**src/rtl/maze_pkg.sv**
```systemverilog
// maze_pkg: shared encodings and default game geometry for the maze block set.
//   dir_e   : 2-bit move direction (up/down/left/right)
//   state_e : movement controller state encoding (also exposed for debug)
//   MAZE_*  : default grid size, start cell and goal cell, shared with map ROM
//             and display logic.
package maze_pkg;

  typedef enum logic [1:0] {
    DIR_UP    = 2'd0,
    DIR_DOWN  = 2'd1,
    DIR_LEFT  = 2'd2,
    DIR_RIGHT = 2'd3
  } dir_e;

  typedef enum logic [2:0] {
    ST_IDLE     = 3'd0,
    ST_WAIT_KEY = 3'd1,
    ST_LOOKUP   = 3'd2,
    ST_CHECK    = 3'd3,
    ST_WIN      = 3'd4
  } state_e;

  localparam int MAZE_GRID_W  = 8;
  localparam int MAZE_GRID_H  = 8;
  localparam int MAZE_START_X = 0;
  localparam int MAZE_START_Y = 0;
  localparam int MAZE_GOAL_X  = 7;
  localparam int MAZE_GOAL_Y  = 7;
  localparam int MAZE_CNT_W   = 10;

endpackage

```
**src/rtl/dir_arbiter.sv**
```systemverilog
// dir_arbiter: combinational 4-to-2 priority encoder for key vectors.
//   i_Key   : pressed keys, bit0 up, bit1 down, bit2 left, bit3 right
//   o_Dir   : lowest set bit wins (up > down > left > right)
//   o_Valid : at least one key pressed
module dir_arbiter
  import maze_pkg::*;
(
  input  logic [3:0] i_Key,
  output logic [1:0] o_Dir,
  output logic       o_Valid
);

  always_comb begin
    o_Valid = |i_Key;
    o_Dir   = DIR_UP;
    if (i_Key[0])      o_Dir = DIR_UP;
    else if (i_Key[1]) o_Dir = DIR_DOWN;
    else if (i_Key[2]) o_Dir = DIR_LEFT;
    else if (i_Key[3]) o_Dir = DIR_RIGHT;
  end

endmodule

```
**src/rtl/maze_move_ctrl.sv**
```systemverilog
// maze_move_ctrl: turns debounced key events into validated player moves.
//   i_Clk, i_Rst (async, active-low), i_Start (start/restart level)
//   i_fKey/i_Key : one-cycle key event strobe and pressed-key vector
//   o_MapAddr/i_MapData : synchronous wall-map read (data one cycle after addr)
//   o_PosX/o_PosY/o_Moves : player position and successful-move count
//   o_fBump : one-cycle pulse on a rejected move; o_fWin : level in WIN
//   o_Busy : high in LOOKUP/CHECK; o_DbgState : current state_e encoding
// Handshake: a key event is accepted only by the strobe itself; there is no
// ready back to the key block, so an event that finds the single pending slot
// occupied (and not draining this cycle) is lost.
module maze_move_ctrl
  import maze_pkg::*;
#(
  parameter int GRID_W  = MAZE_GRID_W,
  parameter int GRID_H  = MAZE_GRID_H,
  parameter int START_X = MAZE_START_X,
  parameter int START_Y = MAZE_START_Y,
  parameter int GOAL_X  = MAZE_GOAL_X,
  parameter int GOAL_Y  = MAZE_GOAL_Y,
  parameter int CNT_W   = MAZE_CNT_W,
  localparam int A_W = $clog2(GRID_W * GRID_H),
  localparam int X_W = $clog2(GRID_W),
  localparam int Y_W = $clog2(GRID_H)
) (
  input  logic             i_Clk,
  input  logic             i_Rst,
  input  logic             i_Start,
  input  logic             i_fKey,
  input  logic [3:0]       i_Key,
  output logic [A_W-1:0]   o_MapAddr,
  input  logic             i_MapData,
  output logic [X_W-1:0]   o_PosX,
  output logic [Y_W-1:0]   o_PosY,
  output logic [CNT_W-1:0] o_Moves,
  output logic             o_fBump,
  output logic             o_fWin,
  output logic             o_Busy,
  output logic [2:0]       o_DbgState
);

  localparam logic [X_W:0] ONE_X = 1;
  localparam logic [Y_W:0] ONE_Y = 1;

  state_e           state_q, state_d;
  logic             pend_v_q, pend_v_d;
  dir_e             pend_dir_q, pend_dir_d;
  logic [X_W-1:0]   pos_x_q, pos_x_d, tgt_x_q, tgt_x_d;
  logic [Y_W-1:0]   pos_y_q, pos_y_d, tgt_y_q, tgt_y_d;
  logic [CNT_W-1:0] moves_q, moves_d;
  logic [A_W-1:0]   map_addr_q, map_addr_d;
  logic             bump_q, bump_d;
  logic             win_q, win_d;
  logic             busy_q, busy_d;

  logic [1:0]       arb_dir;
  logic             arb_v;
  logic [X_W:0]     tx_w;
  logic [Y_W:0]     ty_w;
  logic             in_bounds;
  logic             consume;
  logic             capture;

  dir_arbiter u_arb (
    .i_Key   (i_Key),
    .o_Dir   (arb_dir),
    .o_Valid (arb_v)
  );

  // Target is computed one bit wider so that stepping off the low edge wraps
  // to a large value and fails the same upper-bound compare as the high edge.
  always_comb begin
    tx_w = {1'b0, pos_x_q};
    ty_w = {1'b0, pos_y_q};
    case (pend_dir_q)
      DIR_UP:    ty_w = {1'b0, pos_y_q} - ONE_Y;
      DIR_DOWN:  ty_w = {1'b0, pos_y_q} + ONE_Y;
      DIR_LEFT:  tx_w = {1'b0, pos_x_q} - ONE_X;
      default:   tx_w = {1'b0, pos_x_q} + ONE_X;
    endcase
    in_bounds = (tx_w < (X_W+1)'(GRID_W)) && (ty_w < (Y_W+1)'(GRID_H));
  end

  always_comb begin
    state_d    = state_q;
    pend_v_d   = pend_v_q;
    pend_dir_d = pend_dir_q;
    pos_x_d    = pos_x_q;
    pos_y_d    = pos_y_q;
    tgt_x_d    = tgt_x_q;
    tgt_y_d    = tgt_y_q;
    moves_d    = moves_q;
    map_addr_d = map_addr_q;
    bump_d     = 1'b0;
    consume    = 1'b0;
    capture    = 1'b0;

    if (i_Start) begin
      // Restart from any state; discards an in-flight lookup result.
      state_d  = ST_WAIT_KEY;
      pos_x_d  = X_W'(START_X);
      pos_y_d  = Y_W'(START_Y);
      moves_d  = '0;
      pend_v_d = 1'b0;
    end else begin
      case (state_q)
        ST_WAIT_KEY: begin
          if (pend_v_q) begin
            consume = 1'b1;
            if (in_bounds) begin
              tgt_x_d    = tx_w[X_W-1:0];
              tgt_y_d    = ty_w[Y_W-1:0];
              map_addr_d = A_W'(int'(ty_w) * GRID_W + int'(tx_w));
              state_d    = ST_LOOKUP;
            end else begin
              bump_d = 1'b1;
            end
          end
        end
        ST_LOOKUP: state_d = ST_CHECK;
        ST_CHECK: begin
          if (i_MapData) begin
            bump_d  = 1'b1;
            state_d = ST_WAIT_KEY;
          end else begin
            pos_x_d = tgt_x_q;
            pos_y_d = tgt_y_q;
            if (moves_q != {CNT_W{1'b1}}) moves_d = moves_q + CNT_W'(1);
            if (tgt_x_q == X_W'(GOAL_X) && tgt_y_q == Y_W'(GOAL_Y))
              state_d = ST_WIN;
            else
              state_d = ST_WAIT_KEY;
          end
        end
        default: ;
      endcase

      // A new event may refill the slot in the same cycle it drains.
      capture = i_fKey && arb_v && (state_q != ST_IDLE) && (state_q != ST_WIN)
                && (!pend_v_q || consume);
      if (capture) begin
        pend_v_d   = 1'b1;
        pend_dir_d = dir_e'(arb_dir);
      end else if (consume) begin
        pend_v_d = 1'b0;
      end
    end

    win_d  = (state_d == ST_WIN);
    busy_d = (state_d == ST_LOOKUP) || (state_d == ST_CHECK);
  end

  always_ff @(posedge i_Clk or negedge i_Rst) begin
    if (!i_Rst) begin
      state_q    <= ST_IDLE;
      pend_v_q   <= 1'b0;
      pend_dir_q <= DIR_UP;
      pos_x_q    <= X_W'(START_X);
      pos_y_q    <= Y_W'(START_Y);
      tgt_x_q    <= '0;
      tgt_y_q    <= '0;
      moves_q    <= '0;
      map_addr_q <= '0;
      bump_q     <= 1'b0;
      win_q      <= 1'b0;
      busy_q     <= 1'b0;
    end else begin
      state_q    <= state_d;
      pend_v_q   <= pend_v_d;
      pend_dir_q <= pend_dir_d;
      pos_x_q    <= pos_x_d;
      pos_y_q    <= pos_y_d;
      tgt_x_q    <= tgt_x_d;
      tgt_y_q    <= tgt_y_d;
      moves_q    <= moves_d;
      map_addr_q <= map_addr_d;
      bump_q     <= bump_d;
      win_q      <= win_d;
      busy_q     <= busy_d;
    end
  end

  assign o_MapAddr  = map_addr_q;
  assign o_PosX     = pos_x_q;
  assign o_PosY     = pos_y_q;
  assign o_Moves    = moves_q;
  assign o_fBump    = bump_q;
  assign o_fWin     = win_q;
  assign o_Busy     = busy_q;
  assign o_DbgState = state_q;

endmodule

```
**config.mk**
```make
export PLATFORM = asap7
export DESIGN_NAME = maze_move_ctrl
export DESIGN_NICKNAME = d
export VERILOG_FILES = /design/src/rtl/maze_pkg.sv /design/src/rtl/dir_arbiter.sv /design/src/rtl/maze_move_ctrl.sv
export SDC_FILE = /design/constraint.sdc
export NUM_CORES = 1
export LEC_CHECK = 0
export BUFFER_PORTS_ARGS = -buffer_cell BUFx2_ASAP7_75t_R
export CORE_ASPECT_RATIO = 0.5
export CORE_MARGIN = 1
export CORE_UTILIZATION = 30
export CORNER = TC
export CTS_CLUSTER_DIAMETER = 8
export DETAILED_ROUTE_END_ITERATION = 8
export PLACE_DENSITY = 0.55
export SLEW_MARGIN = 40
export SYNTH_ARGS = -nofsm -noshare
export SYNTH_HDL_FRONTEND = slang
export SYNTH_SLANG_ARGS = --single-unit
export TNS_END_PERCENT = 1
```
**constraint.sdc**
```tcl
# times in ps, capacitances in fF
create_clock -name i_Clk -period 678 [get_ports i_Clk]
set_input_delay 67.8 -clock i_Clk [delete_from_list [all_inputs] [get_ports i_Clk]]
set_output_delay 67.8 -clock i_Clk [all_outputs]
set_load 5 [all_outputs]
```
==> results of run 1 <==
-- stage by stage --
stage	power (mW)	cell area [um2]
floorplan	0.120	29.5
global placement	0.132	32.5
detailed placement	0.132	32.5
CTS	0.178	33.4
global route	0.183	33.4
finish	0.176	33.4
-- layout make-up --
cell class | count | area [um2] | area share
Multi-Input combinational cell | 118 | 12.5 | 0.373
Sequential cell | 34 | 12.9 | 0.386
Inverter | 35 | 1.55 | 0.0463
Tap cell | 50 | 1.46 | 0.0437
Timing Repair Buffer | 36 | 2.62 | 0.0786
Tie cell | 34 | 1.49 | 0.0446
Clock buffer | 7 | 0.919 | 0.0275
-- final timing paths --
kind	startpoint	slack [ps]	end
setup reg to reg	o_Moves[1]	371	o_Moves[8]
min in group asynchronous	i_Rst	37	o_fBump
hold reg to reg	o_MapAddr[3]	59	o_MapAddr[3]
hold / removal	i_Start	33	o_Moves[9]
setup / recovery	o_Moves[1]	371	o_Moves[8]
max in group asynchronous	i_Rst	607	o_MapAddr[5]
-- power by group --
group	switching, mW	internal, mW
Combinational	0.0351	0.0269
Sequential	0.0131	0.0560
Clock	0.0196	0.0257
-- synthesized netlist by cell type (2+ instances only) --
master / count / area share
DFFASRHQNx1: 34 / 0.46
INVx1: 34 / 0.053
NAND2x1: 18 / 0.056
OA211x2: 14 / 0.058
OAI21x1: 10 / 0.042
OR4x1: 10 / 0.036
AND3x1: 8 / 0.025
NOR2x1: 8 / 0.025
OR3x1: 8 / 0.025
BUFx2: 7 / 0.018
OA21x2: 7 / 0.025
XNOR2x2: 7 / 0.040
AND2x2: 6 / 0.019
AO21x1: 6 / 0.019
AOI21x1: 3 / 0.012
BUFx6f: 3 / 0.016
NOR3x1: 2 / 0.011
OR2x2: 2 / 0.0062
OR5x1: 2 / 0.0083
-- critical path, stage by stage (launching register included) --
cell and delay (ps):
DFFASRHQNx1 74, OR4x1 50, OR5x1 74, OR4x1 54, XNOR2x1 17, AND2x4 20
-- flip-flops by register name, summed over array words and instances (netlist names) --
name / cells
o_Busy: 1
o_DbgState: 3
o_MapAddr: 4
o_Moves: 10
o_PosX: 3
o_PosY: 3
o_fBump: 1
o_fWin: 1
pend_dir_q: 2
pend_v_q: 1
tgt_x_q: 2
tgt_y_q: 3
-- routing by layer --
layer / track usage / share of wire / up-vias
M4: 0.0160 / 0.059 / 31
M7: 0 / 0 / -
M2: 0.122 / 0.44 / 1158
M1: - / - / 747
M3: 0.0905 / 0.46 / 88
M6: 0 / 0 / 0
M5: 0.0201 / 0.045 / 0
-- logic make-up after synthesis --
group           after synthesis
compound gates               42
xor+xnor                      8
fa+ha+maj                     1
buf+inv                      47
flops                        34
other cells                   1
simple gates                 67
==> reports/qor.tcl, run 1 <==
set qor(min_period_ps) 307
set qor(worst-r2r-cell-count) 5
set qor(layout.cells.most_common_list) {BUFx2, INVx1, DFFASRHQNx1, TIEHIx1, NAND2x1}
set qor(ir_drop_uv) 1080
set qor(final.fill_count) 475
set qor(root_buffer) {BUFx4}
set qor(globalRoute.totalOverflow) 0
set qor(dpl.cell_count) 307
set qor(fmax_mhz) 3260
set qor(stdcell_count) 314
set qor(floorplan.initialDensity) 0.306
set qor(cp_data_required_time_ps) 716
set qor(post_synth_inst_count) 200
set qor(timing.clock.skew_ps) 3.20
set qor(hold-worst-slack_ps) 33.0
set qor(design.portCount) 37
set qor(synth.lib_cells_used.distinct) 30
set qor(rsz0062_at_grt) {no}
set qor(finalNetCount) 274
set qor(postSynth.topFlopCell) {DFFASRHQNx1}
set qor(worst_hold_path_type) {in -> reg}
set qor(diodes) 0
set qor(cp-end-kind) {flip-flop}
set qor(die-height_um) 8.84
set qor(cts.reportedPaths.clkPinSlew_ps) 21
set qor(synth_area_um2) 28.1
set qor(critPathKind) {reg -> reg}
set qor(final_core_util) 0.363
set qor(cts_inserted_buffers) 5
set qor(grt_start_max_net_pins) 35
set qor(p_leak_nw) 23.8
set qor(cts_max_path_buffers) 2
set qor(tritoncts) {done}
set qor(ys_async_sr_fraction) 1.00
set qor(grt_pass1_wl_um) 895
set qor(run_status) {complete, no violations}
set qor(ys_warn_count) 1
set qor(place_ws_ps) 361
set qor(crit_arrival_ps) 345
set qor(viasPerCell) 6.45
set qor(layout-drive-gt1-share) 0.314
set qor(m4_wirelength_um) 33
set qor(cts_num_sinks) 34
set qor(placement_row_count) 25
set qor(synth_adder_area_share) 0.00727
set qor(synth_xor_xnor_area_share) 0.0462
set qor(cts_setup_buffers) 0
set qor(gp_routability_congestion) 0.494
set qor(routed_wire_length_per_instance_um) 1.78
set qor(largest_fanout_on_the_critical_path) 8
set qor(design.die.area_um2) 139
set qor(drtIter0Drc) 44
set qor(grt_util_all_layers) 0.0508
set qor(synth_compound_gate_area_share) 0.166
set qor(relSlewSlack) 0.519
set qor(final-setup-viol-count) 0
set qor(setup_slack_ps) 371
set qor(worstSkewPairLatency_ps) 54
set qor(ys_seq_area_frac) 0.459
set qor(simple_gate_area_share_of_the_yosys_netlist) 0.224
set qor(number_of_routed_nets_with_antenna_violations) 0
set qor(total_core_area_um2) 91.9
set qor(synthToLayoutAreaGrowth_pct) 18.8
set qor(hold_path_depth) 2
set qor(largest_family_of_logic_cells_by_synthesized_area) {simple AND/OR/NAND/NOR gates}
set qor(routed_wl_um) 560
set qor(synth-seq-cells) 34
set qor(m2_routed_length_um) 244
set qor(hold_violations) 0
set qor(io_buffer_count) 36
set qor(mostFrequentLayoutCell) {BUFx2}
set qor(power_density_nw_per_um2) 5290
set qor(syn_area_per_cell_um2) 0.140
set qor(final-max-slew-violation-count) 0
set qor(maxCapViolCount) 0
set qor(dr_wl_m3_um) 256
set qor(postCtsResizedCells) 0
set qor(setup_tns_ps) 0
set qor(timing_worst_slew_pin_value_ps) 154
set qor(cts_htree_levels) 2
set qor(crit_path_start_kind) {flip-flop}
set qor(ctsHoldBuffers) 0
set qor(chipWidth_um) 15.7
set qor(first_pass_iters) 2
set qor(dp_hpwl_um) 424
set qor(routed-via-count) 2024
set qor(drc_violation_count_after_routing) 0
set qor(grt_pass1_vias) 1854
set qor(period_share) 0.453
Note: power is estimated with default switching activity, not from simulation.
==> inputs of run 2 (changes only) <==
Settings changed: PLACE_DENSITY 0.55 to 0.56.
Clock period 678 ps to 260 ps, I/O delays scaled along.
==> reports/qor.tcl, run 2 (synthesis gave the netlist of run 1 again) <==
set qor(io_buffer_count) 36
set qor(layout.cells.most_common_list) {BUFx2, BUFx3, DFFASRHQNx1, TIEHIx1, INVx1}
set qor(placement_row_count) 25
set qor(number_of_flip_flops_in_the_largest_register) 10
set qor(path_buf_inv) 2
set qor(setup_slack_ps) -21.3
set qor(critical_path.cell_chain) {BUFx3, OR4x1, OA211x2, OA211x2, BUFx6f, NOR2x1, AO21x1}
set qor(switch_share) 0.387
set qor(cts_max_path_buffers) 2
set qor(timing_worst_slew_pin_value_ps) 153
set qor(diodes) 0
set qor(critical_r2r_launch) {pend_dir_q[0]}
set qor(rsz0062_at_grt) {yes}
set qor(crit_path_start_kind) {flip-flop}
set qor(drtIter0Drc) 36
set qor(design.portCount) 37
set qor(routed-via-count) 2108
set qor(worst-r2r-cell-count) 7
set qor(die-height_um) 8.84
set qor(grt_pass1_wl_um) 951
set qor(routed_wire_length_per_instance_um) 1.64
set qor(cts_htree_levels) 2
set qor(gp_routability_congestion) 0.527
set qor(first_pass_iters) 3
set qor(grt_util_all_layers) 0.0540
set qor(critical_register_to_register_path_endpoint) {tgt_x_q[1]}
set qor(largest_fanout_on_the_critical_path) 5
set qor(power.share.clock) 0.192
set qor(root_buffer) {BUFx4}
set qor(cts_num_sinks) 34
set qor(dp_hpwl_um) 457
set qor(total_switching_power_uw) 184
set qor(cp-end-kind) {flip-flop}
set qor(number_of_routed_nets_with_antenna_violations) 0
set qor(mostFrequentLayoutCell) {BUFx2}
set qor(grt_start_max_net_pins) 35
set qor(ir_drop_uv) 2610
set qor(hold_violations) 0
set qor(finalNetCount) 319
set qor(min_period_ps) 281
set qor(power_density_nw_per_um2) 12600
set qor(tritoncts) {done}
set qor(worst_path_dominant_cell_family) {compound AO/OA/AOI/OAI gates}
set qor(placed_cell_area_um2) 36.1
set qor(run_status) {finished, violations left}
set qor(period_share) 1.08
set qor(relSlewSlack) 0.523
set qor(cpPeakStageDelay_ps) 70
set qor(cp_data_required_time_ps) 297
set qor(layout-drive-gt1-share) 0.440
set qor(viasPerCell) 5.87
set qor(critical_path_slowest_stage_cell) {DFFASRHQNx1}
set qor(final_design_area_no_fill_um2) 37.6
set qor(fmax_mhz) 3550
set qor(setup_tns_ps) -141
set qor(power.combinational.fraction) 0.445
set qor(internal_pwr_total_uw) 290
set qor(worst_hold_path_type) {in -> reg}
set qor(crit_arrival_ps) 319
set qor(hold_path.startpoint) {i_Start}
set qor(design.die.area_um2) 139
set qor(critPathKind) {reg -> reg}
set qor(timing.clock.skew_ps) 3.42
set qor(floorplan.initialDensity) 0.306
set qor(failed_checks) {setup timing}
set qor(worstSkewPairLatency_ps) 54
set qor(synthToLayoutAreaGrowth_pct) 33.9
set qor(final-max-slew-violation-count) 0
set qor(drc_violation_count_after_routing) 0
set qor(chipWidth_um) 15.7
set qor(total_core_area_um2) 91.9
set qor(setup.reg_to_reg.worst_slack_ps) -21
set qor(p_leak_nw) 32.0
set qor(cts_inserted_buffers) 5
set qor(routed_wl_um) 589
set qor(grt_pass1_vias) 2082
set qor(hold_path_depth) 3
set qor(cts.reportedPaths.clkPinSlew_ps) 20
set qor(hold-path-endpoint) {o_Moves[9]}
set qor(maxCapViolCount) 0
set qor(globalRoute.totalOverflow) 0
set qor(pwr-share-seq) 0.363
set qor(final-setup-viol-count) 13
set qor(final_core_util) 0.409
set qor(critical-path-top-cell-by-count) {OA211x2}
-- run 2: worst max-delay path by stage --
stage | from | to | slack (ps) | cells past startpoint
2_1_floorplan | o_Moves[3] | o_Moves[8] | -17 | 6
3_5_place_dp | pend_dir_q[0] | o_MapAddr[3] | -25 | 7
5_1_grt | pend_dir_q[0] | tgt_x_q[1] | -26 | 7
3_3_place_gp | pend_dir_q[0] | o_MapAddr[4] | -21 | 7
6_report | pend_dir_q[0] | tgt_x_q[1] | -21 | 7
4_1_cts | pend_dir_q[0] | tgt_x_q[1] | -21 | 7
-- run 2: power by group through the flow --
stage	Clock [mW]	Combinational [mW]	Sequential [mW]
2_1_floorplan	0	0.143	0.170
3_3_place_gp	0	0.199	0.176
3_5_place_dp	0	0.200	0.176
4_1_cts	0.0926	0.209	0.172
5_1_grt	0.0974	0.221	0.174
6_report	0.0911	0.211	0.172
-- run 2: layer usage --
metal,vias to the layer above,track usage,routed length [um]
M6,0,0,0
M4,30,0.0188,47
M3,82,0.106,287
M1,836,-,-
M7,-,0,0
M5,0,0.0191,26
M2,1160,0.119,228
-- run 2: area by class of cell --
| type | count | area, um2 |
|---|---|---|
| clock buffer | 7 | 0.656 |
| sequential | 34 | 12.9 |
| fill | 458 | 54.3 |
| tap | 50 | 1.46 |
| multi-input combinational | 118 | 12.8 |
| inverter | 35 | 1.60 |
| timing repair buffer | 81 | 6.75 |
| tie | 34 | 1.49 |
-- run 2: timing repair --
item | in CTS | in global routing
setup buffers | 2 | 1
hold endpoints to repair | 15 | 0
hold buffers | 3 | 0
setup endpoints to repair | 17 | 19
gates resized for setup | 3 | 2
pin swaps | 9 | 9
-- run 2: tightest hold or removal path, cell delays in order --
cell and delay (ps):
BUFx2 13, BUFx2 26, AOI21x1 11
-- run 2: stage by stage --
step / hold WS [ps] / total power [mW] / setup slack [ps] / std cells
2_1_floorplan: 4.84 / 0.313 / -17.4 / 233
3_3_place_gp: 52.4 / 0.375 / -21.5 / 346
3_5_place_dp: 52.6 / 0.376 / -24.8 / 346
4_1_cts: 8.17 / 0.474 / -21.3 / 358
5_1_grt: 6.89 / 0.493 / -25.9 / 359
6_report: 8.35 / 0.474 / -21.3 / 359
==> inputs of run 3 (changes only) <==
Settings changed: ABC_AREA set to 1.
==> reports/qor.tcl, run 3 <==
set qor(run_status) {finished, violations left}
set qor(failed_checks) {setup timing}
set qor(final_core_util) 0.408
set qor(worst_path_dominant_cell_family) {simple AND/OR/NAND/NOR gates}
set qor(synthToLayoutAreaGrowth_pct) 31.6
set qor(p_leak_nw) 32.6
set qor(total_core_area_um2) 101
set qor(report.power.total_uw) 468
set qor(cp-end-kind) {flip-flop}
set qor(synth.lib_cells_used.distinct) 25
set qor(critical-path-top-cell-by-count) {NOR2x1}
set qor(placement_row_count) 26
set qor(critPathKind) {reg -> reg}
set qor(synth-seq-cells) 34
set qor(viasPerCell) 5.80
set qor(ir_drop_uv) 2670
set qor(chipWidth_um) 16.5
set qor(crit_arrival_ps) 315
set qor(root_buffer) {BUFx4}
set qor(number_of_flip_flops_in_the_largest_register) 10
set qor(post_synth_inst_count) 238
set qor(cts.reportedPaths.clkPinSlew_ps) 21
set qor(largest_family_of_logic_cells_by_synthesized_area) {simple AND/OR/NAND/NOR gates}
set qor(critical_register_to_register_path_endpoint) {o_MapAddr[3]}
set qor(grt_pass1_wl_um) 1050
set qor(final-setup-viol-count) 20
set qor(relSlewSlack) 0.503
set qor(finalNetCount) 358
set qor(routed_wl_um) 630
set qor(worst_hold_path_type) {in -> reg}
set qor(timing.clock.skew_ps) 3.03
set qor(critical_path_slowest_stage_cell) {DFFASRHQNx1}
set qor(final-max-slew-violation-count) 0
set qor(synth.top_cell.area_share) 0.411
set qor(grt_pass1_vias) 2277
set qor(synth_adder_area_share) 0.00651
set qor(critical_r2r_launch) {pend_dir_q[1]}
set qor(yosysMostFrequentCell) {NAND2x1}
set qor(layout.cells.most_common_list) {NAND2x1, INVx1, BUFx2}
set qor(number_of_routed_nets_with_antenna_violations) 0
set qor(netlist_top_cells_count) {NAND2x1, INVx1, DFFASRHQNx1, OAI21x1, NOR2x1}
set qor(die-height_um) 9.23
set qor(post_synth_main_area_contributors) {DFFASRHQNx1, NAND2x1, OAI21x1, INVx1, NOR2x1}
set qor(setup_slack_ps) -16.8
set qor(maxCapViolCount) 0
set qor(worstSkewPairLatency_ps) 55
set qor(power_density_nw_per_um2) 11300
set qor(yosys.area.top_type) {DFFASRHQNx1}
set qor(worst-r2r-cell-count) 10
set qor(floorplan.initialDensity) 0.310
set qor(path_buf_inv) 2
set qor(rsz0062_at_grt) {yes}
set qor(period_share) 1.06
set qor(cts_inserted_buffers) 5
set qor(hold_violations) 0
set qor(cpPeakStageDelay_ps) 57
set qor(dp_hpwl_um) 503
set qor(cts_max_path_buffers) 2
set qor(critical_path.cell_chain) {BUFx3, NOR2x1, AND3x1, NOR2x1, AOI21x1, NOR2x2, NAND2x2, BUFx6f, OAI21x1, NAND2x1}
set qor(setup.reg_to_reg.worst_slack_ps) -17
set qor(timing_worst_slew_pin_value_ps) 159
set qor(grt_start_max_net_pins) 35
set qor(postSynth.topFlopCell) {DFFASRHQNx1}
set qor(globalRoute.totalOverflow) 0
set qor(cts_htree_levels) 2
set qor(grt_util_all_layers) 0.0548
set qor(min_period_ps) 277
set qor(diodes) 0
set qor(io_buffer_count) 36
set qor(drtIter0Drc) 48
set qor(cp_data_required_time_ps) 298
set qor(simple_gate_area_share_of_the_yosys_netlist) 0.284
set qor(design.die.area_um2) 152
set qor(gp_routability_congestion) 0.555
set qor(hold-path-endpoint) {o_DbgState[1]}
set qor(ys_warn_count) 1
set qor(design.portCount) 37
set qor(tritoncts) {done}
set qor(largest_fanout_on_the_critical_path) 6
set qor(hold_path_depth) 2
set qor(first_pass_iters) 3
set qor(layout-drive-gt1-share) 0.324
set qor(place_ws_ps) -16.3
set qor(routed_wire_length_per_instance_um) 1.57
set qor(fmax_mhz) 3610
set qor(hold_path.startpoint) {i_Start}
set qor(setup_tns_ps) -207
set qor(synth_compound_gate_area_share) 0.190
set qor(ys_seq_area_frac) 0.411
set qor(timing.critical_path.depth) 10
set qor(synth_area_um2) 31.4
set qor(drc_violation_count_after_routing) 0
set qor(ys_async_sr_fraction) 1.00
set qor(routed-via-count) 2327
set qor(hold-worst-slack_ps) 2.80
set qor(mostFrequentLayoutCell) {NAND2x1}
set qor(syn_area_per_cell_um2) 0.132
set qor(synth_xor_xnor_area_share) 0.0256
set qor(cts_num_sinks) 34
set qor(crit_path_start_kind) {flip-flop}
-- run 3: how the worst max path moves through the flow --
stage                  start      endpoint  slack, ps
6_report       pend_dir_q[1]  o_MapAddr[3]        -17
5_1_grt        pend_dir_q[1]    tgt_y_q[1]        -27
4_1_cts        pend_dir_q[1]    tgt_y_q[1]        -16
3_5_place_dp   pend_dir_q[1]    tgt_y_q[1]        -16
3_3_place_gp   pend_dir_q[1]  o_MapAddr[3]        -12
2_1_floorplan     o_Moves[0]    o_Moves[6]        -46
-- run 3: area by class of cell --
class | instances | area (um2)
tie cells | 34 | 1.49
inverters | 49 | 2.27
fillers | 497 | 60.0
repair buffers | 74 | 6.07
flip-flops and latches | 34 | 12.9
clock buffers | 8 | 1.04
well taps | 52 | 1.52
multi-input cells | 150 | 16.0
-- run 3: logic make-up (layout without fill, tap and decap cells) --
family                   Yosys count  in the layout
flip-flops                        34             34
AO/OA/AOI/OAI                     54             54
AND/OR/NAND/NOR                   90             90
XOR/XNOR                           5              5
adder cells (fa/ha/maj)            1              1
buffers and inverters             53            131
other                              1             34
-- run 3: repair_timing --
action / in CTS / in global routing
resized for setup: 0 / 1
hold buffers: 4 / 0
endpoints found under the hold margin: 26 / 0
pin swaps: 6 / 4
endpoints found under the setup margin: 20 / 20
setup buffers: 0 / 1
-- run 3: power breakdown --
part           switching (mW)  leakage, nW  total [mW]  internal [mW]
clock network          0.0517         1.31       0.125         0.0730
registers              0.0132         5.14       0.152          0.139
logic                   0.117         26.2       0.191         0.0740
total                   0.182         32.6       0.468          0.286
-- run 3: through the flow --
stage | area [um2] | std cells
floorplan | 32.8 | 271
global placement | 39.7 | 388
detailed placement | 39.7 | 388
CTS | 41.0 | 400
global route | 41.3 | 401
finish | 41.3 | 401
-- run 3: metal layers --
layer / part of all wire / GRT usage / routed length, um / vias to the layer above
M7: 0 / 0 / 0 / -
M6: 0 / 0 / 0 / 0
M5: 0.051 / 0.0224 / 32 / 0
M4: 0.051 / 0.0179 / 32 / 38
M3: 0.49 / 0.107 / 307 / 84
M2: 0.41 / 0.120 / 257 / 1280
M1: - / - / - / 925
